## src/rtl/hz_pkg.sv

```systemverilog
// Shared types for the pipeline hazard unit: scoreboard entry, control FSM states
// and the forwarding-select width helper.
package hz_pkg;

  // Widest register index the scoreboard entry can hold; narrower indices are zero-extended.
  localparam int REG_AW_MAX = 8;

  typedef struct packed {
    logic                  valid;
    logic [REG_AW_MAX-1:0] rd;
    logic                  wr;
    logic                  load;
  } sb_entry_t;

  typedef enum logic [1:0] {RUN, DRAIN, HALTED} hz_state_e;

  function automatic int sel_width(input int stages);
    return $clog2(stages + 1);
  endfunction

endpackage

```

## src/rtl/pipe_hazard_unit_fwd_pick.sv

```systemverilog
// Priority search of the scoreboard for one source operand: youngest producer wins,
// and reports whether that producer's result is not yet forwardable.
module fwd_pick
  import hz_pkg::*;
#(
  parameter int REG_AW   = 4,
  parameter int STAGES   = 3,
  parameter int LOAD_LAT = 2,
  parameter int ZERO_REG = 1,
  parameter int SEL_W    = sel_width(STAGES)
) (
  input  sb_entry_t         sb [1:STAGES],
  input  logic [REG_AW-1:0] rs,
  input  logic              rs_en,
  output logic [SEL_W-1:0]  sel,
  output logic              not_ready
);

  logic src_live;

  // Scan oldest to youngest so the last hit (smallest stage number) is kept.
  always_comb begin
    sel       = '0;
    not_ready = 1'b0;
    src_live  = rs_en && !((ZERO_REG != 0) && (rs == '0));
    for (int k = STAGES; k >= 1; k--) begin
      if (src_live && sb[k].valid && sb[k].wr && (sb[k].rd == REG_AW_MAX'(rs))) begin
        sel       = SEL_W'(k);
        not_ready = sb[k].load && (k < LOAD_LAT);
      end
    end
  end

endmodule

```

## src/rtl/pipe_hazard_unit.sv

```systemverilog
// Scoreboard-based hazard, forwarding and halt-drain controller sitting beside decode.
// Tracks in-flight instructions through STAGES downstream stages.
module pipe_hazard_unit
  import hz_pkg::*;
#(
  parameter int REG_AW   = 4,
  parameter int STAGES   = 3,
  parameter int LOAD_LAT = 2,
  parameter int ZERO_REG = 1,
  parameter int CNT_W    = 16
) (
  input  logic                          clk,
  input  logic                          rst,
  input  logic                          dec_valid,
  input  logic [REG_AW-1:0]             dec_rs1,
  input  logic                          dec_rs1_en,
  input  logic [REG_AW-1:0]             dec_rs2,
  input  logic                          dec_rs2_en,
  input  logic [REG_AW-1:0]             dec_rd,
  input  logic                          dec_wr,
  input  logic                          dec_load,
  input  logic                          dec_halt,
  input  logic                          flush,
  output logic                          stall,
  output logic                          bubble,
  output logic [sel_width(STAGES)-1:0]  fwd_a,
  output logic [sel_width(STAGES)-1:0]  fwd_b,
  output logic                          draining,
  output logic                          halted,
  output logic [CNT_W-1:0]              stall_cnt
);

  localparam int SEL_W = sel_width(STAGES);

  sb_entry_t        sb [1:STAGES];
  hz_state_e        state;
  logic [SEL_W-1:0] sel_a, sel_b;
  logic             nr_a, nr_b;
  logic             run, stall_int, issue, older_busy;

  fwd_pick #(.REG_AW(REG_AW), .STAGES(STAGES), .LOAD_LAT(LOAD_LAT), .ZERO_REG(ZERO_REG), .SEL_W(SEL_W))
    u_pick_a (.sb(sb), .rs(dec_rs1), .rs_en(dec_rs1_en), .sel(sel_a), .not_ready(nr_a));

  fwd_pick #(.REG_AW(REG_AW), .STAGES(STAGES), .LOAD_LAT(LOAD_LAT), .ZERO_REG(ZERO_REG), .SEL_W(SEL_W))
    u_pick_b (.sb(sb), .rs(dec_rs2), .rs_en(dec_rs2_en), .sel(sel_b), .not_ready(nr_b));

  // Outputs are gated by rst so the pipe sees a clean bubble while reset is held.
  assign run       = rst && (state == RUN);
  assign stall_int = run && dec_valid && !flush && (nr_a || nr_b);
  assign issue     = run && dec_valid && !flush && !stall_int;
  assign stall     = stall_int;
  assign bubble    = !issue;
  assign fwd_a     = (rst && (state != HALTED)) ? sel_a : '0;
  assign fwd_b     = (rst && (state != HALTED)) ? sel_b : '0;
  assign draining  = rst && (state == DRAIN);
  assign halted    = rst && (state == HALTED);

  // Anything that will still be in the scoreboard after the next shift.
  always_comb begin
    older_busy = 1'b0;
    for (int k = 1; k < STAGES; k++) older_busy = older_busy | sb[k].valid;
  end

  always_ff @(posedge clk) begin
    if (!rst) begin
      for (int k = 1; k <= STAGES; k++) sb[k] <= '0;
      state     <= RUN;
      stall_cnt <= '0;
    end else begin
      if (state != HALTED) begin
        for (int k = STAGES; k >= 2; k--) sb[k] <= sb[k-1];
        sb[1] <= issue ? sb_entry_t'{valid: 1'b1, rd: REG_AW_MAX'(dec_rd), wr: dec_wr, load: dec_load}
                       : '0;
      end
      if (stall_int && (stall_cnt != '1)) stall_cnt <= stall_cnt + CNT_W'(1);
      case (state)
        RUN:     if (issue && dec_halt) state <= DRAIN;
        DRAIN:   if (!older_busy) state <= HALTED;
        default: state <= state;
      endcase
    end
  end

endmodule

```

## config.mk

```make
export PLATFORM = ihp-sg13g2
export DESIGN_NAME = pipe_hazard_unit
export DESIGN_NICKNAME = d
export VERILOG_FILES = /design/src/rtl/hz_pkg.sv /design/src/rtl/pipe_hazard_unit_fwd_pick.sv /design/src/rtl/pipe_hazard_unit.sv
export SDC_FILE = /design/constraint.sdc
export NUM_CORES = 1
export LEC_CHECK = 0
export BUFFER_PORTS_ARGS = -buffer_cell sg13g2_buf_2
export CAP_MARGIN = 10
export CORE_ASPECT_RATIO = 2
export CORE_UTILIZATION = 51
export DETAILED_ROUTE_END_ITERATION = 10
export PLACE_DENSITY = 0.8
export SLEW_MARGIN = 20
export SYNTH_ARGS = -nofsm -noshare
export SYNTH_HDL_FRONTEND = slang
export SYNTH_SLANG_ARGS = --single-unit
```

## constraint.sdc

```tcl
create_clock -name clk -period 1.1 [get_ports clk]
set_clock_uncertainty 0.05 [all_clocks]
set_input_delay 0.055 -clock clk [delete_from_list [all_inputs] [get_ports clk]]
set_output_delay 0.055 -clock clk [all_outputs]
set_load 0.03 [all_outputs]
```

# Yosys cells after proc, flatten, opt, wreduce, memory -nomap -nowiden
# Index checks and enable logic that the tools add are counted.
[totals] ff_bits=49 inputBits=21 out_inout_bits=24 word_cells=81
[classes] addsub=1 eq_ne=12 mux=14 n_bitwise=1 reduce_logical=41
[op_table] op="$eq 8x4->1" n=6
[op_table] op="$logic_and 1x1->1" n=30
[op_table] op="$mux 2" n=10
[op_table] op="$add 16x1->16 const B" n=1
[op_table] op="$ne 16x16->1 const B" n=1
[op_table] op="$mux 11" n=1
[op_table] op="$logic_not 4->1" n=2
[op_table] op="$logic_not 1->1" n=5
[op_table] op="$ne 2x2->1 const B" n=2
[op_table] op="$pmux 2 s2" n=1
[op_table] op="$reduce_and 3->1" n=1
[op_table] op="$eq 2x1->1 const B" n=1
[op_table] op="$eq 2x2->1 const B" n=1
[op_table] op="$logic_not 2->1" n=1
[op_table] op="$mux 1" n=2
[op_table] op="$ne 2x1->1 const B" n=1
[op_table] op="$reduce_bool 2->1" n=1
[op_table] op="$logic_or 1x1->1" n=1
[op_table] op="$or 1x1->1" n=1

# Longest topological paths before layout
# Gate-level depths: netlist (run 1).
[logic_depth] word_depth=14 ltp_mapped=7 depth_no_buf=5

# By module
# Synthesis (run 1) repeated with hierarchy kept, for this count alone.
[unflattened] cells_unflattened=246 hier_area_um2=4092.5
[by_module_without_submodules] module="pipe_hazard_unit" n_inst=1 cells_per_inst=184 area_each_um2=3283.3
[by_module_without_submodules] module="fwd_pick" n_inst=2 cells_per_inst=31 area_each_um2=404.6

# Least setup slack after synthesis (run 1)
# No wires, ideal clock.
[synth_timing] path_type="register -> register" from="reg stall_cnt[0]" to="reg stall_cnt[5]" arrival_ps=1154 setup_slack_ps=-226 path_stages_with_launch=7 cell_sequence="dfrbpq_1 nand4_1 or4_1 buf_1 nand4_1 nor3_1 mux2_1"
[synth_via] elab_chain_len=2
[synth_rtl] element="start, declared" line_no="pipe_hazard_unit.sv:30" text="output logic [CNT_W-1:0] stall_cnt"
[synth_rtl] element="start signal, assigned" line_no="pipe_hazard_unit.sv:75" text="if (stall_int && (stall_cnt != '1)) stall_cnt <= stall_cnt + CNT_W'(1);"
[synth_rtl] element="parallel branches: the longest is 2 deep, another holds $add 16x1->16"
# Parallel ways; which one is timed is not known.
# A chain may end at the register's enable or synchronous reset.

# Final worst setup path (run 1)
[layout_timing] from="reg sb[26] (netlist name)" to="out bubble"
[layout_via] elab_chain_len=8
[layout_rtl] element="$eq 8x4->1" line_no="pipe_hazard_unit_fwd_pick.sv:27" text="if (src_live && sb[k].valid && sb[k].wr && (sb[k].rd == REG_AW_MAX'(rs))) begin"
[layout_rtl] element="$logic_and 1x1->1" line_no="pipe_hazard_unit_fwd_pick.sv:27"
[layout_rtl] element="$mux 1" line_no="pipe_hazard_unit_fwd_pick.sv:27"
[layout_rtl] element="$logic_or 1x1->1 (*)" line_no="pipe_hazard_unit.sv:49" text="assign stall_int = run && dec_valid && !flush && (nr_a || nr_b);"
[layout_rtl] element="$logic_and 1x1->1 (*)" line_no="pipe_hazard_unit.sv:49"
[layout_rtl] element="$logic_not 1->1 (*)" line_no="pipe_hazard_unit.sv:50" text="assign issue = run && dec_valid && !flush && !stall_int;"
[layout_rtl] element="$logic_and 1x1->1 (*)" line_no="pipe_hazard_unit.sv:50"
[layout_rtl] element="$logic_not 1->1 (*)" line_no="pipe_hazard_unit.sv:52" text="assign bubble = !issue;"
[layout_rtl] element="end, declared" line_no="pipe_hazard_unit.sv:25" text="output logic bubble,"
# Every way passes the cells marked *; elsewhere a longest branch is shown, timed or not.

==> results of run 1 <==
## through the flow
step	utilization	TNS, ns	worst slack (ns)	instances	total power, mW
floorplan	-	-1.216	-0.1547	292	1.956
global placement	0.7018	-2.866	-0.1634	408	2.032
detailed placement	0.7018	-3.475	-0.2109	408	2.037
CTS	0.7800	-5.074	-0.2568	449	2.718
global route	0.8089	-8.722	-0.4197	454	2.830
finish	0.8089	-6.214	-0.3049	454	2.733
## cell usage after synthesis (all sizes together), types with 2 or more instances
master	number	area (sq um)
o21ai	19	172.4
a22oi	13	141.0
buf	12	107.0
nor4	9	119.8
mux2	4	72.58
xnor2	4	58.06
dfrbpq	37	1813
and3	2	25.40
nand3	5	45.36
inv	29	157.9
a21oi	16	145.2
nand3b	4	50.80
nand2b	2	18.14
nand2	18	130.6
nor2	14	101.6
and2	6	54.43
nor3	12	108.9
nor2b	2	18.14
or2	2	18.14
nand4	14	152.4
or3	9	114.3
xor2	20	290.3
## sequential cells by signal, indices dropped and copies added (netlist names)
register / flops
stall_cnt: 16
sb: 19
state: 2
## worst register-to-register path, delay by kind of cell (launching register included)
kind | cells | stage delay [ns]
AOI/OAI and AO/OA | 3 | 0.33
xor gates and xnor gates | 1 | 0.11
buffers and inverters | 4 | 0.41
DFF | 1 | 0.20
and+or+nand+nor | 1 | 0.17
## cell families (layout without fill, tap and decap cells)
logic type	count (synthesis)	count (layout)	synth area share
and+or+nand+nor	100	100	0.2461
DFF	37	37	0.4587
other	1	37	0.001837
muxes	4	4	0.01837
buffers and inverters	41	203	0.06704
xor gates and xnor gates	24	24	0.08817
AOI/OAI and AO/OA	49	49	0.1197
## power groups by stage
stage | clock (mW) | sequential (mW) | combinational (mW)
detailed placement | 0 | 1.87 | 0.168
finish | 0.659 | 1.85 | 0.225
CTS | 0.674 | 1.85 | 0.199
floorplan | 0 | 1.87 | 0.0874
global route | 0.736 | 1.85 | 0.246
global placement | 0 | 1.87 | 0.164
## per-layer routing
layer,GRT usage,share of wire,up-vias
Metal3,0.09760,0.32,144
Metal5,0,0,-
Metal4,0.006487,0.11,0
Metal1,-,-,1282
Metal2,0.2780,0.57,1093
## path summary, 6_finish.rpt
check / cells after the start / start / slack (ns) / endpoint
worst max-delay path: 7 / sb[26] / -0.30 / bubble
worst min-delay path: 4 / rst / 0.15 / stall_cnt[13]
worst max register to register: 9 / sb[26] / -0.29 / sb[22]
worst min register to register: 2 / sb[4] / 0.28 / sb[4]
## repair_timing
action,in CTS,in global routing
gates cloned,0,0
setup buffers,51,9
hold buffers,7,0
resized for setup,35,24
setup endpoints to repair,31,43
endpoints found under the hold margin,7,0
pin swaps,24,11
## final cells by class
cell class                      instances  area (sq um)  share of cell area
Sequential cell                        37          1845              0.3046
Tie cell                               37         268.5             0.04432
Multi-Input combinational cell        177          2003              0.3306
Timing Repair Buffer                  159          1615              0.2665
Clock buffer                           12         152.4             0.02516
Clock inverter                          3         16.33            0.002695
Inverter                               29         157.9             0.02606
==> run summary, run 1 <==
Status -> finished, violations left
Failing checks -> setup timing
Initial antenna violation count -> 0
Metal3 Routed Length -> 3.161 mm
Antenna cells -> 0
I/O Pins -> 45
Yosys reg bits -> 37
Antenna Violating Nets Remaining -> 0
DR WL/cell -> 22.04 um
Worst Path Required -> 1.00 ns
CP arrival -> 1.30 ns
Int Power -> 2.285 mW
CTS tree -> done
Worst-margin pin slew -> 0.2282 ns
Die X -> 97.25 um
Number of hold violations in the final report -> 0
DRC -> 0
Gate power share -> 0.082
Post-Syn Instances -> 256
DIE HEIGHT -> 159.5 um
Main flop type after synthesis -> dfrbpq_1
Layout filler cell count -> 303
Metal4 routed WL -> 1.090 mm
Tap cells -> 0
Crit-path cells -> xor2_1, nor4_2, a22oi_1, buf_4, o21ai_1, buf_2, buf_8
# setup viols final -> 30
Vias in the first global route -> 2327
Commonest non-fill, non-tap cells in the layout -> buf_1 (77), buf_2 (60), tiehi (37), inv_1 (32), xor2_1 (20)
Minimum clock period after layout -> 1.405 ns
Clock transition at path regs -> 0.05 ns
Final worst slack -> -0.3049 ns
Syn. warnings -> 1
DP HPWL -> 7.263 mm
Sequential fraction of the synthesis area -> 0.4587
Bufs and invs on worst path -> 3
Netlist cell types -> 28
Worst hold slack -> 0.1461 ns
Post-DP Area -> 0.005256 sq mm
Worst-Skew Late Latency -> 0.22 ns
# H-tree levels -> 3
Peak supply drop -> 4.775 mV
Psw -> 447.4 uW
Synth Cell Area -> 0.003952 sq mm
Total Routed Length -> 10.00 mm
Wl on Metal2 -> 5.752 mm
CP max stage cell -> dfrbpq_2
Core area -> 0.007490 sq mm
LEAKAGE -> 135.9 nW
Rel. slew slack -> 0.9090
RSZ-0062 raised after global routing -> yes
Crit path largest cell delay -> 0.20 ns
DRT iter0 DRCs -> 169
Most common cell after layout, fill and taps aside -> buf_1
Global-route wire length before repair -> 14.98 mm
Max clock buf depth -> 2
PD cells -> 451.1 mW/mm^2
Die area -> 0.01551 sq mm
CTS Root Buffer Type -> buf_4
Pre-Repair DR Iteration Count -> 4
Sw Ratio -> 0.1637
Pins over their fanout limit -> 0
Crit Path Category -> register to output pin
Crit-path max FO -> 4
CTS Buf Count -> 9
GR Overflow Total -> 0
Max-slew violations -> 0
Avg Inst Size Synth -> 15.44 sq um
Clock sink total -> 37
FP Rows -> 32
GPL Wtd Cong -> 0.5523
Via count -> 2519
Fmax -> 711.8 MHz
Post-route clock period utilization -> 1.277
Avg Vias per Cell -> 5.548
Area growth, synth to finish -> 53.31%
Starting density of the core -> 0.5276
Post-route cell area -> 0.006058 sq mm
Reg power frac -> 0.676
Layout cell share with drive strength beyond 1 -> 0.2841
CP delay by family, top -> buffers and inverters
Worst setup SP type -> register
Post-layout nets -> 471
Total GRT Usage -> 0.08999
Worst Setup End Kind -> output pin
Max cap viols -> 0
HP Class -> input pin to register
Clock share of power -> 0.241
Port bufs -> 44
Pin count of the biggest net entering global routing -> 9
No activity file was read; power rests on OpenSTA's default activity.
==> run 2, diff against run 1 <==
- MAX_ROUTING_LAYER: not set -> Metal4
==> run summary, run 2 (same netlist as run 1, synthesis figures left out) <==
Pin count of the biggest net entering global routing -> 9
Rel. slew slack -> 0.9088
Pre-Repair DR Iteration Count -> 4
Layout filler cell count -> 303
Total GRT Usage -> 0.1248
Clock sink total -> 37
Worst-margin pin slew -> 0.2288 ns
Max reg flops -> 19
# H-tree levels -> 3
PD cells -> 451.3 mW/mm^2
FP Rows -> 32
Die X -> 97.25 um
Total Routed Length -> 10.01 mm
DP HPWL -> 7.263 mm
Fmax -> 712.9 MHz
Worst Path Required -> 1.00 ns
Tap cells -> 0
Antenna cells -> 0
Commonest non-fill, non-tap cells in the layout -> buf_1 (77), buf_2 (60), tiehi (37), inv_1 (32), xor2_1 (20)
Pins over their fanout limit -> 0
Metal2 Resource Use GR -> 0.2783
Initial antenna violation count -> 0
Most Used Layer, Global Route -> Metal2
Starting density of the core -> 0.5276
HP Class -> input pin to register
Hold Crit Depth -> 4
CP max stage cell -> dfrbpq_2
Top reg by flops -> sb
Clock transition at path regs -> 0.05 ns
Bufs and invs on worst path -> 3
Crit-path cells -> xor2_1, nor4_2, a22oi_1, buf_4, o21ai_1, buf_2, buf_8
Port bufs -> 44
Die area -> 0.01551 sq mm
Area of the multi-input gates -> 0.002003 sq mm
LEAKAGE -> 135.9 nW
Global-route wire length before repair -> 15.05 mm
Via count -> 2486
Avg Vias per Cell -> 5.476
Area growth, synth to finish -> 53.31%
CTS tree -> done
FF-to-FF End -> sb[22]
Final core occ -> 0.8089
Minimum clock period after layout -> 1.403 ns
Max clock buf depth -> 2
Most common cell after layout, fill and taps aside -> buf_1
Number of hold violations in the final report -> 0
GR Overflow Total -> 0
Worst-Skew Late Latency -> 0.22 ns
Worst hold endpoint -> stall_cnt[13]
Worst setup SP type -> register
RSZ-0062 raised after global routing -> yes
Max-slew violations -> 0
Crit path largest cell delay -> 0.20 ns
Register Area -> 0.001845 sq mm
Status -> finished, violations left
Metal3 GRT Util -> 0.09760
DR WL/cell -> 22.06 um
DRC -> 0
Antenna Violating Nets Remaining -> 0
GPL Wtd Cong -> 0.6885
I/O Pins -> 45
Worst Setup End Kind -> output pin
R2R depth -> 9
CP arrival -> 1.30 ns
GR Layer Usage Metal4 -> 0.006487
Max cap viols -> 0
Core area -> 0.007490 sq mm
Largest regs -> sb (19), stall_cnt (16), state (2)
Setup WS pre-CTS -> -0.2109 ns
Vias in the first global route -> 2337
Post-layout nets -> 471
Failing checks -> setup timing
Peak supply drop -> 4.799 mV
Layout cell share with drive strength beyond 1 -> 0.2841
Crit Path Category -> register to output pin
CTS Buf Count -> 9
DIE HEIGHT -> 159.5 um
CP delay by family, top -> buffers and inverters
Worst reg-to-reg setup slack -> -0.29 ns
Final worst slack -> -0.3027 ns
DRT iter0 DRCs -> 126
Crit-path max FO -> 4
RR Startpoint -> sb[26]
# setup viols final -> 30
Post-route clock period utilization -> 1.275
CTS Root Buffer Type -> buf_4
Hold_sp -> rst
run 2: cell counts in the layout (fill, tap and decap cells not counted):
No cell type changed its count.
run 2: report_power, final:
group          switching, mW  internal [mW]
Combinational          0.117          0.108
Clock                  0.323          0.338
Sequential           0.00937           1.84
Total                  0.449           2.29
run 2: routing by layer:
metal	part of all wire	wire [um]
Metal2	0.58	5822
Metal5	0	0
Metal4	0.10	1029
Metal3	0.32	3160
run 2: final cells by class:
type	instances	area share
Clock buffer	12	0.02516
Clock inverter	3	0.002695
Inverter	29	0.02606
Multi-Input combinational cell	177	0.3306
Timing Repair Buffer	159	0.2665
Sequential cell	37	0.3046
Tie cell	37	0.04432
run 2: worst max path at each step:
stage,slack (ns),end,startpoint,cells past startpoint
after floorplan,-0.15,stall_cnt[5],state[0],5
after global placement,-0.16,stall_cnt[11],stall_cnt[7],7
after detailed placement,-0.21,stall_cnt[11],stall_cnt[7],7
after CTS,-0.26,bubble,sb[26],7
after global routing,-0.42,bubble,sb[27],7
final,-0.30,bubble,sb[26],7
run 2: per-stage QoR:
step / area, sq um / hold slack, ns / TNS (ns) / std cells / power (mW)
global placement: 5256 / 0.1808 / -2.866 / 408 / 2.032
floorplan: 4302 / 0.1151 / -1.216 / 292 / 1.956
finish: 6058 / 0.1497 / -6.056 / 454 / 2.734
global route: 6058 / 0.1518 / -8.800 / 454 / 2.828
CTS: 5842 / 0.1425 / -5.074 / 449 / 2.718
detailed placement: 5256 / 0.1820 / -3.475 / 408 / 2.037
run 2: repair_timing:
action | 4_1_cts | 5_1_grt
pin swaps | 24 | 11
hold buffers | 7 | 0
endpoints found under the hold margin | 7 | 0
resized for setup | 35 | 24
setup buffers | 51 | 9
setup endpoints to repair | 31 | 43
run 2: worst min-delay path: cells and delay by family:
kind,cells,cell delay (ns)
compound gates,2,0.12
buf+inv,2,0.22
==> run 3, diff against run 2 <==
- CTS_BUF_LIST: not set -> sg13g2_buf_4 sg13g2_buf_8 sg13g2_buf_16
==> run summary, run 3 (same netlist as run 1, synthesis figures left out) <==
Worst-margin pin slew -> 0.2307 ns
Peak supply drop -> 8.838 mV
FP Rows -> 32
Largest regs -> sb (19), stall_cnt (16), state (2)
Status -> finished, violations left
Via count -> 2531
Clock sink total -> 37
CP max stage cell -> dfrbpq_2
Rel. slew slack -> 0.9080
Initial antenna violation count -> 0
CTS tree -> done
DRC -> 0
Worst path depth -> 7
Pins over their fanout limit -> 0
GR Overflow Total -> 0
CTS Buf Count -> 9
GPL Wtd Cong -> 0.6885
Starting density of the core -> 0.5276
Crit path largest cell delay -> 0.20 ns
Most common cell after layout, fill and taps aside -> buf_1
Core area -> 0.007490 sq mm
Setup WS pre-CTS -> -0.2109 ns
Max-slew violations -> 0
Max clock buf depth -> 2
PD cells -> 450.1 mW/mm^2
Max reg flops -> 19
Post-layout nets -> 470
# setup viols final -> 30
Minimum clock period after layout -> 1.380 ns
Die X -> 97.25 um
Worst Path Required -> 1.00 ns
Area growth, synth to finish -> 52.57%
Global-route wire length before repair -> 15.01 mm
Layout cell share with drive strength beyond 1 -> 0.2826
Vias in the first global route -> 2336
Clock transition at path regs -> 0.05 ns
Post-route clock period utilization -> 1.254
Post-Place Cells -> 408
Fmax -> 724.8 MHz
Pre-Repair DR Iteration Count -> 5
DR WL/cell -> 21.93 um
Pin count of the biggest net entering global routing -> 9
Bufs and invs on worst path -> 3
Avg Vias per Cell -> 5.587
Commonest non-fill, non-tap cells in the layout -> buf_1 (74), buf_2 (60), tiehi (37), inv_1 (35), xor2_1 (20)
Crit-path cells -> xor2_1, nor4_2, a22oi_1, buf_4, o21ai_1, buf_2, buf_8
Number of hold violations in the final report -> 0
CP delay by family, top -> buffers and inverters
Post-DP Area -> 0.005256 sq mm
Hold Crit Depth -> 4
CTS Root Buffer Type -> buf_4
LEAKAGE -> 136.9 nW
Worst setup SP type -> register
# H-tree levels -> 3
Failing checks -> setup timing
Worst Setup End Kind -> output pin
R2R depth -> 9
Layout filler cell count -> 304
Top reg by flops -> sb
Worst-Skew Late Latency -> 0.23 ns
RSZ-0062 raised after global routing -> yes
HP Class -> input pin to register
Antenna Violating Nets Remaining -> 0
Post-route cell area -> 0.006029 sq mm
I/O Pins -> 45
Antenna cells -> 0
Port bufs -> 44
CP arrival -> 1.27 ns
DIE HEIGHT -> 159.5 um
Crit Path Category -> register to output pin
Fin cells -> 453
Die area -> 0.01551 sq mm
Max cap viols -> 0
Total GRT Usage -> 0.1244
Crit-path max FO -> 4
DP HPWL -> 7.263 mm
DRT iter0 DRCs -> 152
Final worst slack -> -0.2796 ns
Total Routed Length -> 9.934 mm
Tap cells -> 0
run 3: cell types whose count changed in the layout (fill, tap and decap cells not counted):
cell	delta
buf_1	-3
buf_8	-1
inv_1	+3
run 3: timing repair:
item                                   CTS  global route
endpoints found under the hold margin    7             0
pin swaps                               24            11
setup buffers                           51             9
gates resized for setup                 35            22
hold buffers                             7             0
setup endpoints to repair               31            43
run 3: final cells by class:
cell class              count  area (sq um)  share of cell area
clock buffers               9         130.6             0.02167
multi-input cells         177          2003              0.3322
clock inverters             6         32.66            0.005417
repair buffers            158          1591              0.2639
tie cells                  37         268.5             0.04454
flip-flops and latches     37          1845              0.3060
inverters                  29         157.9             0.02618
run 3: worst reg2reg max path, stage by stage (launching register included):
cell,delay (ns)
dfrbpq_2,0.20
xor2_1,0.11
nor4_2,0.18
a22oi_1,0.13
buf_4,0.11
o21ai_1,0.13
buf_2,0.12
buf_1,0.09
buf_8,0.08
o21ai_1,0.06
run 3: path summary, 6_finish.rpt:
path	start	end	slack, ns
worst min register to register	sb[3]	sb[3]	0.30
worst max-delay path	sb[26]	bubble	-0.28
worst max register to register	sb[26]	sb[22]	-0.27
worst min-delay path	rst	stall_cnt[13]	0.15
run 3: stage by stage:
step	hold slack [ns]	power (mW)	TNS, ns	util
3_3_place_gp	0.1808	2.032	-2.866	0.7018
5_1_grt	0.1729	2.802	-8.503	0.8050
6_report	0.1501	2.714	-5.558	0.8050
4_1_cts	0.1394	2.698	-5.071	0.7793
2_1_floorplan	0.1151	1.956	-1.216	-
3_5_place_dp	0.1820	2.037	-3.475	0.7018
run 3: layer usage:
metal   vias up  wire length (um)  part of all wire  global-route usage
Metal1     1274                 -                 -                   -
Metal2     1124              5900              0.59              0.2793
Metal3      133              3186              0.32             0.09783
Metal4        0               848             0.085            0.004016
Metal5        -                 0                 0                   -
run 3: power by group:
| group | switching (mW) | internal [mW] |
|---|---|---|
| clock | 0.327 | 0.316 |
| combinational | 0.116 | 0.107 |
| sequential | 0.00924 | 1.84 |
